==> src/rtl/i2c_slave_regs.sv <==
// i2c_slave_regs: I2C slave with register pointer and a byte-wide register-file port
module i2c_slave_regs #(
  parameter logic [6:0] SLAVE_ADDR = 7'h50,
  parameter int         PTR_W      = 8,
  parameter int         FILT_LEN   = 3,
  parameter bit         AUTO_INC   = 1'b1
) (
  input  logic             clk,
  input  logic             rst,
  input  logic             scl_i,
  input  logic             sda_i,
  output logic             sda_o,
  output logic             sda_oen,
  output logic [PTR_W-1:0] rf_addr,
  output logic [7:0]       rf_wdata,
  output logic             rf_we,
  output logic             rf_re,
  input  logic [7:0]       rf_rdata,
  output logic             busy,
  output logic             addressed,
  output logic             rd_mode
);
  localparam int CW = $clog2(FILT_LEN + 1);
  typedef enum logic [3:0] {
    IDLE, DEV_ADDR, DEV_ACK, PTR, PTR_ACK, WR_DATA, WR_ACK, RD_DATA, RD_ACK, WAIT_STOP
  } state_t;
  state_t state, state_n;
  logic [1:0] s1, s2, flt, flt_p;
  logic scl_f, sda_f, scl_rise, scl_fall, start_c, stop_c;
  logic [3:0] bit_cnt, bit_cnt_n;
  logic [6:0] shreg, shreg_n, tx, tx_n;
  logic [7:0] rx_byte;
  logic [PTR_W-1:0] ptr, ptr_n, addr_n;
  logic [7:0] wdata_n;
  logic oen_n, we_n, re_n, busy_n, addressed_n, rd_mode_n, ack_pend, ack_pend_n, load_pend, load_n;
  assign sda_o = 1'b0;
  // two-flop synchroniser on both pads plus previous filtered levels for edge detect
  always_ff @(posedge clk)
    if (rst) begin
      s1 <= '1;
      s2 <= '1;
      flt_p <= '1;
    end else begin
      s1 <= {scl_i, sda_i};
      s2 <= s1;
      flt_p <= flt;
    end
  for (genvar g = 0; g < 2; g++) begin : g_flt
    logic [CW-1:0] cnt;
    logic q;
    assign flt[g] = q;
    // filtered level flips only after FILT_LEN consecutive differing samples
    always_ff @(posedge clk)
      if (rst) begin
        cnt <= '0;
        q <= 1'b1;
      end else if (s2[g] == q) cnt <= '0;
      else if (cnt == CW'(FILT_LEN - 1)) begin
        cnt <= '0;
        q <= s2[g];
      end else cnt <= cnt + 1'b1;
  end
  assign scl_f = flt[1];
  assign sda_f = flt[0];
  assign scl_rise = scl_f & ~flt_p[1];
  assign scl_fall = ~scl_f & flt_p[1];
  assign start_c = scl_f & flt_p[1] & flt_p[0] & ~sda_f;
  assign stop_c = scl_f & flt_p[1] & ~flt_p[0] & sda_f;
  assign rx_byte = {shreg, sda_f};
  // bus protocol: START/STOP first, then read-data load, bit sampling on SCL rise, SDA drive on SCL fall
  always_comb begin
    state_n = state;
    bit_cnt_n = bit_cnt;
    shreg_n = shreg;
    tx_n = tx;
    ptr_n = ptr;
    oen_n = sda_oen;
    we_n = 1'b0;
    re_n = 1'b0;
    load_n = 1'b0;
    addr_n = rf_addr;
    wdata_n = rf_wdata;
    busy_n = busy;
    addressed_n = addressed;
    rd_mode_n = rd_mode;
    ack_pend_n = ack_pend;
    if (start_c) begin
      state_n = DEV_ADDR;
      bit_cnt_n = '0;
      ack_pend_n = 1'b0;
      oen_n = 1'b1;
      busy_n = 1'b1;
      addressed_n = 1'b0;
    end else if (stop_c) begin
      state_n = IDLE;
      ack_pend_n = 1'b0;
      oen_n = 1'b1;
      busy_n = 1'b0;
      addressed_n = 1'b0;
    end else begin
      if (load_pend) begin
        tx_n = rf_rdata[6:0];
        oen_n = rf_rdata[7];
      end
      if (scl_rise) begin
        shreg_n = rx_byte[6:0];
        bit_cnt_n = bit_cnt + 4'd1;
        case (state)
          DEV_ADDR: if (bit_cnt == 4'd7) begin
            if (rx_byte[7:1] == SLAVE_ADDR) ack_pend_n = 1'b1;
            else state_n = WAIT_STOP;
          end
          PTR: if (bit_cnt == 4'd7) begin
            ptr_n = rx_byte[PTR_W-1:0];
            ack_pend_n = 1'b1;
          end
          WR_DATA: if (bit_cnt == 4'd7) begin
            we_n = 1'b1;
            addr_n = ptr;
            wdata_n = rx_byte;
            ack_pend_n = 1'b1;
          end
          RD_ACK: if (!sda_f) begin
            ack_pend_n = 1'b1;
            ptr_n = ptr + PTR_W'(AUTO_INC);
          end else state_n = WAIT_STOP;
          default: ;
        endcase
      end
      if (scl_fall) begin
        case (state)
          DEV_ADDR, PTR, WR_DATA: if (ack_pend) begin
            ack_pend_n = 1'b0;
            oen_n = 1'b0;
            state_n = state == DEV_ADDR ? DEV_ACK : state == PTR ? PTR_ACK : WR_ACK;
            addressed_n = state == DEV_ADDR ? 1'b1 : addressed;
            rd_mode_n = state == DEV_ADDR ? shreg[0] : rd_mode;
          end
          DEV_ACK: begin
            oen_n = 1'b1;
            bit_cnt_n = '0;
            state_n = rd_mode ? RD_DATA : PTR;
            re_n = rd_mode;
            load_n = rd_mode;
            addr_n = rd_mode ? ptr : rf_addr;
          end
          PTR_ACK, WR_ACK: begin
            oen_n = 1'b1;
            bit_cnt_n = '0;
            state_n = WR_DATA;
            ptr_n = state == WR_ACK ? ptr + PTR_W'(AUTO_INC) : ptr;
          end
          RD_DATA: if (bit_cnt == 4'd8) begin
            oen_n = 1'b1;
            bit_cnt_n = '0;
            state_n = RD_ACK;
          end else begin
            oen_n = tx[6];
            tx_n = {tx[5:0], 1'b0};
          end
          RD_ACK: if (ack_pend) begin
            ack_pend_n = 1'b0;
            re_n = 1'b1;
            load_n = 1'b1;
            addr_n = ptr;
            bit_cnt_n = '0;
            state_n = RD_DATA;
          end
          default: ;
        endcase
      end
    end
  end
  // state and datapath registers; reset releases SDA on the same edge
  always_ff @(posedge clk)
    if (rst) begin
      state <= IDLE;
      bit_cnt <= '0;
      shreg <= '0;
      tx <= '0;
      ptr <= '0;
      sda_oen <= 1'b1;
      rf_we <= 1'b0;
      rf_re <= 1'b0;
      load_pend <= 1'b0;
      rf_addr <= '0;
      rf_wdata <= '0;
      busy <= 1'b0;
      addressed <= 1'b0;
      rd_mode <= 1'b0;
      ack_pend <= 1'b0;
    end else begin
      state <= state_n;
      bit_cnt <= bit_cnt_n;
      shreg <= shreg_n;
      tx <= tx_n;
      ptr <= ptr_n;
      sda_oen <= oen_n;
      rf_we <= we_n;
      rf_re <= re_n;
      load_pend <= load_n;
      rf_addr <= addr_n;
      rf_wdata <= wdata_n;
      busy <= busy_n;
      addressed <= addressed_n;
      rd_mode <= rd_mode_n;
      ack_pend <= ack_pend_n;
    end
endmodule
==> config.mk <==
export PLATFORM = ihp-sg13g2
export DESIGN_NAME = i2c_slave_regs
export DESIGN_NICKNAME = d
export VERILOG_FILES = /design/src/rtl/i2c_slave_regs.sv
export SDC_FILE = /design/constraint.sdc
export NUM_CORES = 1
export LEC_CHECK = 0
export BUFFER_PORTS_ARGS = -buffer_cell sg13g2_buf_4
export CORE_AREA = 17 17 133 136
export CTS_BUF_LIST = sg13g2_buf_4 sg13g2_buf_8
export CTS_CLUSTER_DIAMETER = 60
export CTS_CLUSTER_SIZE = 7
export DETAILED_ROUTE_END_ITERATION = 10
export DIE_AREA = 0 0 150 153
export GPL_TIMING_DRIVEN = 0
export PLACE_DENSITY = 0.74
export SKIP_LAST_GASP = 1
export SLEW_MARGIN = 10
export SYNTH_ARGS = -nofsm -noshare
export SYNTH_HDL_FRONTEND = slang
export SYNTH_SLANG_ARGS = --single-unit
==> constraint.sdc <==
create_clock -name clk -period 3.9 [get_ports clk]
set_input_delay 0.39 -clock clk [delete_from_list [all_inputs] [get_ports clk]]
set_output_delay 0.39 -clock clk [all_outputs]
set_load 0.01 [all_outputs]
; ---- Word level (Yosys, flattened, before mapping)
; Cells that the tools add are included.
[word_totals]
regBits = 65
input_bits = 12
output_inout_bits = 23
wordCells = 139
[classes]
addsub = 4
n_eq_ne = 17
mux = 57
n_bitwise = 18
n_reduce_logical = 21
[ops]
columns = op, count
row1 = 2-to-1 mux 8 bit, 12
row2 = 2-to-1 mux 4 bit, 12
row3 = case mux 8 bit (2 select lines), 2
row4 = 2-to-1 mux 7 bit, 4
row5 = == test 4 x 3 -> 1 bit (second input constant), 5
row6 = case mux 4 bit (5 select lines), 1
row7 = 2-to-1 mux 1 bit, 18
row8 = OR reduction 3 bit, 5
row9 = case mux 4 bit (3 select lines), 1
row10 = inverter 1 bit, 11
row11 = AND reduction 3 bit, 3
row12 = adder 8 x 1 -> 8 bit (second input constant), 1
row13 = == test 4 x 2 -> 1 bit (second input constant), 2
row14 = == test 4 bit (second input constant), 2
row15 = case mux 4 bit (2 select lines), 1
row16 = OR reduction 4 bit, 2
row17 = bitwise AND 1 bit, 7
row18 = == test 7 bit (second input constant), 1
row19 = 2-to-1 mux 3 bit, 2
row20 = != test 3 bit (second input constant), 2
row21 = case mux 1 bit (3 select lines), 2
row22 = AND reduction 2 bit, 3
row23 = AND reduction 6 bit, 1
row24 = OR reduction 2 bit, 3
row25 = other kinds (11), 14

; ---- Logic depth before layout (Yosys ltp)
; Gate-level depths: netlist of the first run.
[depth]
word_depth = 10
depth_mapped = 8
mapped_depth_nobuf = 5

; ---- Worst setup path before layout of the first run
; Ideal clock, no wire load.
[synth_timing]
path_kind = register to register
from = reg bit_cnt[2]
to = reg rf_addr[0]
setup_time_ns = 0.122
t_arrival_ns = 1.194
required_time_ns = 3.778
slack_ns = 2.584
path_stages_with_launch = 8
path_buffers = 2
synth_period_minus_slack_ns = 1.316
cell_sequence = dfrbpq_1 > nand3b_1 > nor3_2 > nand3b_1 > buf_4 > a221oi_1 > buf_4 > mux2_1
[synth_between]
elab_chain_len = 7
[synth_lines]
columns = item, line
row1 = "start, declared", 30  ; logic [3:0] bit_cnt, bit_cnt_n;
row2 = "start signal, assigned", 194  ; bit_cnt <= bit_cnt_n;
row3 = == test 4 x 3 -> 1 bit *, 117  ; WR_DATA: if (bit_cnt == 4'd7) begin
row4 = 2-to-1 mux 8 bit *, 117
row5 = 2-to-1 mux 8 bit *, 108  ; case (state)
row6 = 2-to-1 mux 8 bit *, 105  ; if (scl_rise) begin
row7 = 2-to-1 mux 8 bit, 161  ; RD_ACK: if (ack_pend) begin
row8 = case mux 8 bit (2 select lines), 131  ; case (state)
row9 = 2-to-1 mux 8 bit *, 130  ; if (scl_fall) begin
row10 = "end signal, assigned", 202  ; rf_addr <= addr_n;
row11 = "end, declared", 14  ; output logic [PTR_W-1:0] rf_addr,
; Every way passes the cells marked *; elsewhere a longest branch is shown, timed or not.
; A chain may end at the register's enable or synchronous reset.

; ---- Final worst setup path of the first run
[layout_timing]
from = reg g_flt[1].q
to = reg ptr[2]
[layout_between]
elab_chain_len = 5
word_cells_on_any_way = 15
cone_classes = eq/ne: 1 / mux: 3 / bitwise: 10 / reduce/logical: 1
[layout_lines]
columns = item, line
row1 = "start, declared", 50  ; logic q;
row2 = "start signal, assigned", 60  ; q <= s2[g];
row3 = bitwise AND 1 bit, "67, 68"
row4 = "bitwise AND 1 bit, on equally long branches (2 in a row)", "68, 67"
row5 = inverter 1 bit (no line), -
row6 = AND reduction 3 bit (no line), -
row7 = "end signal, assigned", 197  ; ptr <= ptr_n;
row8 = "end, declared", 33  ; logic [PTR_W-1:0] ptr, ptr_n, addr_n;
; Parallel ways exist; a longest one is shown, timed or not.

==> results of run 1 <==
[sequential cells by signal, summed over array words and instances, names as in the netlist]
signal     count
ptr            8
busy           1
ack_pend       1
rf_addr        8
g_flt.cnt      4
s1             2
rf_wdata       8
tx             7
rd_mode        1
s2             2
shreg          7
load_pend      1
bit_cnt        4
g_flt.q        2
rf_we          1
flt_p          2
addressed      1
state          4
sda_oen        1
[cell usage in the layout, fill, tap and decap left out, types with 8 or more instances in the layout]
| cell | count |
|---|---|
| buf_4 | 35 |
| nand3_1 | 8 |
| nor4_1 | 8 |
| a221oi_1 | 12 |
| buf_1 | 37 |
| dfrbpq_1 | 65 |
| nand2_1 | 28 |
| inv_1 | 28 |
| o21ai_1 | 24 |
| nor2b_1 | 29 |
| nor2_1 | 45 |
| nand2b_1 | 8 |
| mux2_1 | 26 |
| or2_1 | 11 |
| a21oi_1 | 33 |
| tiehi | 65 |
| and2_1 | 12 |
| nor3_1 | 19 |
| buf_8 | 17 |
[through the flow]
stage / hold WS [ns] / instance area [sq um]
floorplan: 0.238 / 6970
global placement: 0.248 / 7430
detailed placement: 0.259 / 7570
CTS: 0.224 / 8040
global route: 0.214 / 8040
finish: 0.241 / 8040
[logic make-up (layout without fill, tap and decap cells)]
| logic type | after synthesis | count (layout) |
|---|---|---|
| xor gates and xnor gates | 7 | 7 |
| buffers and inverters | 36 | 119 |
| DFF | 65 | 65 |
| and+or+nand+nor | 190 | 190 |
| muxes | 26 | 26 |
| other | 2 | 66 |
| AOI/OAI and AO/OA | 75 | 75 |
[power by group through the flow]
stage	clock (mW)	sequential, mW	combinational, mW
6_report	0.523	0.893	0.0267
5_1_grt	0.568	0.893	0.0304
4_1_cts	0.536	0.893	0.0256
3_5_place_dp	0	0.902	0.0255
3_3_place_gp	0	0.902	0.0230
2_1_floorplan	0	0.902	0.0141
[critical path: cells and delay by family (launching register included)]
family                 cells  cell delay (ns)
buffers and inverters      2             0.22
AND/OR/NAND/NOR            2             0.46
AO/OA/AOI/OAI              3             0.65
flip-flops                 1             0.19
[cell type report]
| class | count | area (sq um) | area share, % |
|---|---|---|---|
| Multi-Input combinational cell | 298 | 3030 | 37.7 |
| Sequential cell | 65 | 3180 | 39.6 |
| Clock buffer | 17 | 392 | 4.87 |
| Inverter | 13 | 70.8 | 0.880 |
| Tie cell | 66 | 479 | 5.96 |
| Clock inverter | 15 | 81.6 | 1.02 |
| Timing Repair Buffer | 51 | 602 | 7.49 |
| Buffer | 23 | 201 | 2.50 |
[worst min-delay path by stage]
stage	startpoint	to	slack [ns]	cells after the start
floorplan	g_flt[1].cnt[0]	g_flt[1].cnt[0]	0.24	1
global placement	g_flt[0].cnt[0]	g_flt[0].cnt[0]	0.25	1
detailed placement	g_flt[1].cnt[0]	g_flt[1].cnt[0]	0.26	1
CTS	sda_i	s1[0]	0.22	2
global route	sda_i	s1[0]	0.21	2
finish	sda_i	s1[0]	0.24	2
[per-layer routing]
metal	vias to the layer above	GRT usage, %
Metal5	-	0
Metal4	2	0.174
Metal3	99	11.4
Metal2	1423	18.7
Metal1	1655	-
==> results by group, run 1 <==
Outcome
  – Status: finished, violations left
  – Failing checks: fanout limit

CTS
  – CTS sink cnt: 65
  – Clk Latency, worst-skew pair: 0.33 ns
  – Postcts setup bufs: 0
  – Cts hold-fix bufs: 0
  – Root Driver: buf_4
  – TritonCTS clock tree: done
  – Clock Tree Buf Depth: 2
  – Post-cts resize count: 0
  – Worst-path clk slew: 0.03 ns
  – TritonCTS Buffers: 17
  – H-tree depth: 4

Setup path
  – Startpoint types: flop
  – WS Path Type: flop to flop
  – Critical path, cell by cell: buf_8 -> buf_1 -> nor2b_1 -> nand3_1 -> a221oi_1 -> a221oi_1 -> a21oi_1
  – Cells on worst reg2reg path: 7
  – CP arrival: 1.84 ns
  – Critical Path Slowest Stage Cell: a221oi_1
  – Crit path max fanout: 8
  – Reg2reg end: ptr[2]
  – Worst setup EP type: flop
  – Reg-to-reg slack, setup: 2.26 ns
  – Crit path required time: between 4 and 5 ns
  – Setup crit end: ptr[2]
  – Worst R2R Start: g_flt[1].q
  – Crit path launch: g_flt[1].q
  – Most frequent CP cell: a221oi_1
  – CP peak stage delay: 0.36 ns

Floorplanning
  – # Taps: 0
  – Die width: 150 um
  – Core Rows: 30
  – Io pins: 35
  – Die Span Y: 153 um
  – Die Area: between 20000 and 25000 sq um
  – Initial core utilization: about half
  – Core area: 13100 sq um

Synth
  – Top cell type's share of synthesized area: slightly below 50%
  – Simple-Gate Fraction of Synth Area: 26.0%
  – Synthesized cell area: approximately 6500 sq um
  – Netlist cell types: 33
  – Main combinational cell family by area after synthesis: simple AND/OR/NAND/NOR gates
  – Prevailing post-synth register cell: dfrbpq_1
  – Yosys top cell by area: dfrbpq_1
  – Syn avg cell area: 16.2 sq um
  – Mapped Cells: roughly 400
  – Top cells by area, synth: dfrbpq_1, mux2_1, nor2_1
  – Compound-gate portion of the synthesized area: 11.8%
  – Mux cell area share after synthesis: 7.26%
  – Synth top cells by count: dfrbpq_1, nor2_1, a21oi_1, nor2b_1, nand2_1
  – Share of the yosys chip area belonging to registers: 49.0%
  – Most instantiated library cell after synthesis: dfrbpq_1
  – Synthesis warning total: 1
  – #FFs+latches synth: 65
  – Xor/xnor share of the synthesized area: between 1.5 and 2%

STA
  – RSZ-0062 raised after global routing: false
  – Setup_tns: 0 ns
  – Final setup violation count: 0
  – Max-fanout violation count: 1
  – Post-layout minimum cycle time: 1.64 ns
  – Max Slew Vio Count: 0
  – Worst Clk Skew: between 0.004 and 0.005 ns
  – Endpoints failing hold: 0
  – Final worst slack: 2.26 ns
  – Tcrit/Tclk final: 42.0%
  – Rel. slew slack: 85.2%
  – Worst-Margin Slew: 0.370 ns
  – Fmax achieved: 0.610 GHz

Layout
  – Area grow syn2layout: 23.7%
  – Layout Cells excl Fill: 548
  – Number of antenna diodes: 0
  – Final core occ: around 60%
  – Number of fill cells: between 600 and 700
  – Share of layout cells above drive strength 1: between 10% and 20%
  – NumNets Final: 547

Power and ir drop
  – Cell Int Power: 1.22 mW
  – Sw Pwr: between 200 and 250 uW
  – Sw frac: 15.3%
  – Clock power frac: 36.2%
  – Power share of the combinational group: 1.9%
  – PwrDens: 179 nW/um^2
  – Sequential Power Share: 61.9%
  – Leakage: 356 nW
  – Design Power: roughly 1.4 mW
  – Peak VDD IR: 0.00185 V

Drt
  – Pre-antenna DRT Iters: 4
  – DRC violations left: 0
  – Routed Antenna Nets: 0
  – Vias per cell: 5.80
  – Initial DRC Count: 277
  – DR WL Metal3: 5090 um
  – Metal4 Routed Length: 524 um
  – DRT Wirelength: 11800 um
  – Via Count: 3179
  – WL/cell: about 22 um
  – Top layer in use: Metal5
  – DRT Metal2 WL: around 6000 um

Worst hold path
  – Hold Crit Class: primary input to flop

GRT
  – GRT Util Overall: 7.38%
  – Number of global-route vias before repair: 3216
  – First-pass GRT wire length: 19400 um
  – Global route overflow: 0
  – Largest net degree at the start of global routing: 17
  – Initial antenna violation count: 0

Run
  – Max Cap Viol: 0

Place
  – Placer Congestion: 0.464
  – Dpl hpwl: 9080 um
  – IO Port Bufs: 32
  – Placed insts: slightly above 500
  – Place WS: 2.28 ns
Note: power is estimated with default switching activity, not from simulation.
==> run 2: changes to the inputs <==
--- a/config.mk
+++ b/config.mk
@@ -5,15 +5,16 @@
 export SDC_FILE = /design/constraint.sdc
 export NUM_CORES = 1
 export LEC_CHECK = 0
+export ABC_AREA = 1
 export BUFFER_PORTS_ARGS = -buffer_cell sg13g2_buf_4
-export CORE_AREA = 17 17 133 136
+export CORE_AREA = 17 17 131 134
 export CTS_BUF_LIST = sg13g2_buf_4 sg13g2_buf_8
 export CTS_CLUSTER_DIAMETER = 60
 export CTS_CLUSTER_SIZE = 7
 export DETAILED_ROUTE_END_ITERATION = 10
-export DIE_AREA = 0 0 150 153
+export DIE_AREA = 0 0 148 151
 export GPL_TIMING_DRIVEN = 0
-export PLACE_DENSITY = 0.74
+export PLACE_DENSITY = 0.77
 export SKIP_LAST_GASP = 1
 export SLEW_MARGIN = 10
 export SYNTH_ARGS = -nofsm -noshare
==> constraint.sdc (replaced) <==
create_clock -name clk -period 1.48 [get_ports clk]
set_input_delay 0.148 -clock clk [delete_from_list [all_inputs] [get_ports clk]]
set_output_delay 0.148 -clock clk [all_outputs]
set_load 0.01 [all_outputs]
==> run 2 against run 1 <==
Compared with the run above: the flow still finishes with violations (fanout limit); wire length is 3.4% lower; largest power group unchanged; hold slack lost 0.22 ns; cell area up 1.9%; critical path type unchanged; sequential share of layout area decreased by 0.59 points; largest cell class unchanged.
==> results by group, run 2 <==
Synth
  – Synthesis warning total: 1 (unchanged)
  – Synthesized cell area: 6270 sq um (-3.5%)
  – Top cells by area, synth: dfrbpq_1, a21oi_1, o21ai_1
  – Syn avg cell area: 14.9 sq um (-7.9%)
  – Top cell type's share of synthesized area: 50.8% (+1.8 points)
  – #FFs+latches synth: 65 (unchanged)
  – Prevailing post-synth register cell: dfrbpq_1
  – Mapped Cells: 420 (+4.7%)
  – Synth top cells by count: dfrbpq_1, a21oi_1, inv_1, nand2_1, nor2_1
  – Netlist cell types: 34 (+3.0%)
  – Most instantiated library cell after synthesis: dfrbpq_1
  – Yosys top cell by area: dfrbpq_1
  – Share of the yosys chip area belonging to registers: 50.8% (+1.8 points)

Layout
  – Number of fill cells: 651 (-6.9%)
  – Layout Cells excl Fill: 592 (+8.0%)
  – Share of layout cells above drive strength 1: 19.6% (+9.2 points)
  – Number of antenna diodes: 0 (unchanged)
  – Seq. cell area: 3200 sq um (+0.40%)
  – Commonest non-fill, non-tap cell in the layout: tiehi
  – NumNets Final: 591 (+8.0%)
  – Multi-input logic area: 2550 sq um (-16%)
  – Final core occ: 63.8% (+2.5 points)
  – Commonest non-fill, non-tap cells in the layout: tiehi, inv_1, a21oi_1
  – Biggest regs: ptr: 8 flops, rf_addr: 8 flops, rf_wdata: 8 flops
  – Area grow syn2layout: 30.7%
  – Fin area: 8200 sq um (+1.9%)

STA
  – Max Slew Vio Count: 0 (unchanged)
  – Worst Clk Skew: 0.00403 ns (-0.000905 ns)
  – Setup_tns: 0 ns (unchanged)
  – Final setup violation count: 0 (unchanged)
  – Final worst slack: 0.0519 ns (-2.21 ns)
  – RSZ-0062 raised after global routing: true
  – Rel. slew slack: 91.2% (+5.9 points)
  – Fmax achieved: 0.700 GHz (+15%)
  – Tcrit/Tclk final: 96.5% (+54 points)
  – Worst-Margin Slew: 0.222 ns (-0.148 ns)
  – Max-fanout violation count: 1 (unchanged)
  – Post-layout minimum cycle time: 1.43 ns (-0.212 ns)
  – Endpoints failing hold: 0 (unchanged)
  – Min Hold Slack: 0.0189 ns (-0.222 ns)

Floorplanning
  – Core Rows: 30 (unchanged)
  – Die Span Y: 151 um (-1.3%)
  – Die Area: 22300 sq um (-2.6%)
  – # Taps: 0 (unchanged)
  – Core area: 12800 sq um (-2.1%)
  – Initial core utilization: 48.8% (-0.73 points)
  – Io pins: 35 (unchanged)
  – Die width: 148 um (-1.3%)

Setup path
  – Critical path, cell by cell: nand2_2 -> inv_2 -> nand2_2 -> inv_2 -> nand2b_1 -> buf_8 -> buf_16 -> nand2_2 -> o21ai_1 -> buf_8 -> buf_1 -> o21ai_1 -> a21oi_1
  – Worst setup EP type: flop
  – Crit path required time: 1.69 ns (-2.41 ns)
  – Crit path max fanout: 7 (-1)
  – Most frequent CP cell: nand2_2
  – Startpoint types: flop
  – Critical Path Slowest Stage Cell: dfrbpq_2
  – CP peak stage delay: 0.23 ns (-0.13 ns)
  – WS Path Type: flop to flop
  – CP arrival: 1.64 ns (-0.20 ns)

Place
  – Post-place instance area: 7310 sq um (-3.4%)
  – Placer Congestion: 0.461 (-0.50%)
  – Dpl hpwl: 8620 um (-5.2%)
  – Place WS: -0.257 ns (-2.54 ns)
  – IO Port Bufs: 32 (unchanged)
  – Placed insts: 531 (+2.9%)

Power and ir drop
  – PwrDens: 465 nW/um^2 (+160%)
  – Peak VDD IR: 0.00609 V (+230%)
  – Leakage: 340 nW (-4.5%)
  – Design Power: 3.81 mW (+160%)

Drt
  – Routed Antenna Nets: 0 (unchanged)
  – DRT Wirelength: 11400 um (-3.4%)
  – DRC violations left: 0 (unchanged)
  – WL/cell: 19.3 um (-11%)
  – Vias per cell: 5.34 (-8.0%)
  – Via Count: 3161 (-0.57%)
  – Initial DRC Count: 270 (-2.5%)
  – Pre-antenna DRT Iters: 4 (unchanged)

GRT
  – Initial antenna violation count: 0 (unchanged)
  – GRT Util Overall: 7.29% (-0.095 points)
  – Metal4 Use GR: 0% (-0.17 points)
  – Largest net degree at the start of global routing: 17 (unchanged)
  – First-pass GRT wire length: 18100 um (-6.7%)
  – Metal2 Usage GRT: 19.8% (+1.1 points)
  – Global route overflow: 0 (unchanged)
  – Number of global-route vias before repair: 3021 (-6.1%)
  – GRT busiest layer: Metal2
  – GR Util Metal3: 10.6% (-0.81 points)

CTS
  – Worst-path clk slew: 0.03 ns (about the same)
  – Clk Latency, worst-skew pair: 0.33 ns (about the same)
  – H-tree depth: 4 (unchanged)
  – CTS sink cnt: 65 (unchanged)
  – Root Driver: buf_4
  – TritonCTS Buffers: 17 (unchanged)
  – TritonCTS clock tree: done
  – Clock Tree Buf Depth: 2 (unchanged)

Worst hold path
  – Hold Crit Class: primary input to flop

Outcome
  – Status: finished, violations left
  – Failing checks: fanout limit

Run
  – Max Cap Viol: 0 (unchanged)
-- run 2: changes by cell type in the layout (fill, tap and decap cells not counted), sizes merged, moves of 15 or more --
cell / previous run / this run
nand2: 28 / 55
a21oi: 33 / 61
nor2b: 29 / 3
o21ai: 24 / 39
mux2: 26 / 1
inv: 28 / 74
-- run 2: area by class of cell --
cell class | count | area share, %
multi-input cells | 279 | 31.1
inverters | 59 | 4.29
plain buffers | 15 | 2.61
repair buffers | 76 | 11.4
tie cells | 66 | 5.84
clock buffers | 17 | 4.78
clock inverters | 15 | 0.996
flip-flops and latches | 65 | 39.0
-- run 2: worst paths after layout --
path,from,endpoint,slack [ns],cells past startpoint
setup / recovery,g_flt[1].q,rf_addr[2],0.05,13
hold / removal,rf_rdata[0],tx[0],0.02,3
setup reg to reg,g_flt[1].q,rf_addr[2],0.05,13
hold reg to reg,g_flt[1].cnt[0],g_flt[1].cnt[0],0.25,1
-- run 2: power breakdown --
group	internal [mW]	switching [mW]
clock network	0.844	0.518
registers	2.36	0.00308
logic	0.0325	0.0542
-- run 2: per-layer routing --
layer   vias to the layer above  routed length [um]
Metal5                        -                 152
Metal4                       10                 623
Metal3                      105                4540
Metal2                     1347                6110
Metal1                     1699                   -
-- run 2: repair_timing --
item,in CTS,in global routing
setup endpoints to repair,21,21
resized for setup,18,14
hold buffers,4,0
endpoints found under the hold margin,3,0
setup buffers,13,14
pin swaps,5,5
-- run 2: kinds of logic after synthesis --
logic type / Yosys count / synth area share [%]
simple gates: 167 / 23.0
other cells: 2 / 0.231
flops: 65 / 50.8
buf+inv: 74 / 8.94
mux: 1 / 0.289
compound gates: 106 / 15.6
xor+xnor: 5 / 1.16
-- run 2: critical path: cells and delay by family, from the launching register on --
| kind | cells | cell delay (ns) |
|---|---|---|
| buf+inv | 6 | 0.53 |
| simple gates | 4 | 0.29 |
| compound gates | 3 | 0.25 |
| flops | 1 | 0.23 |
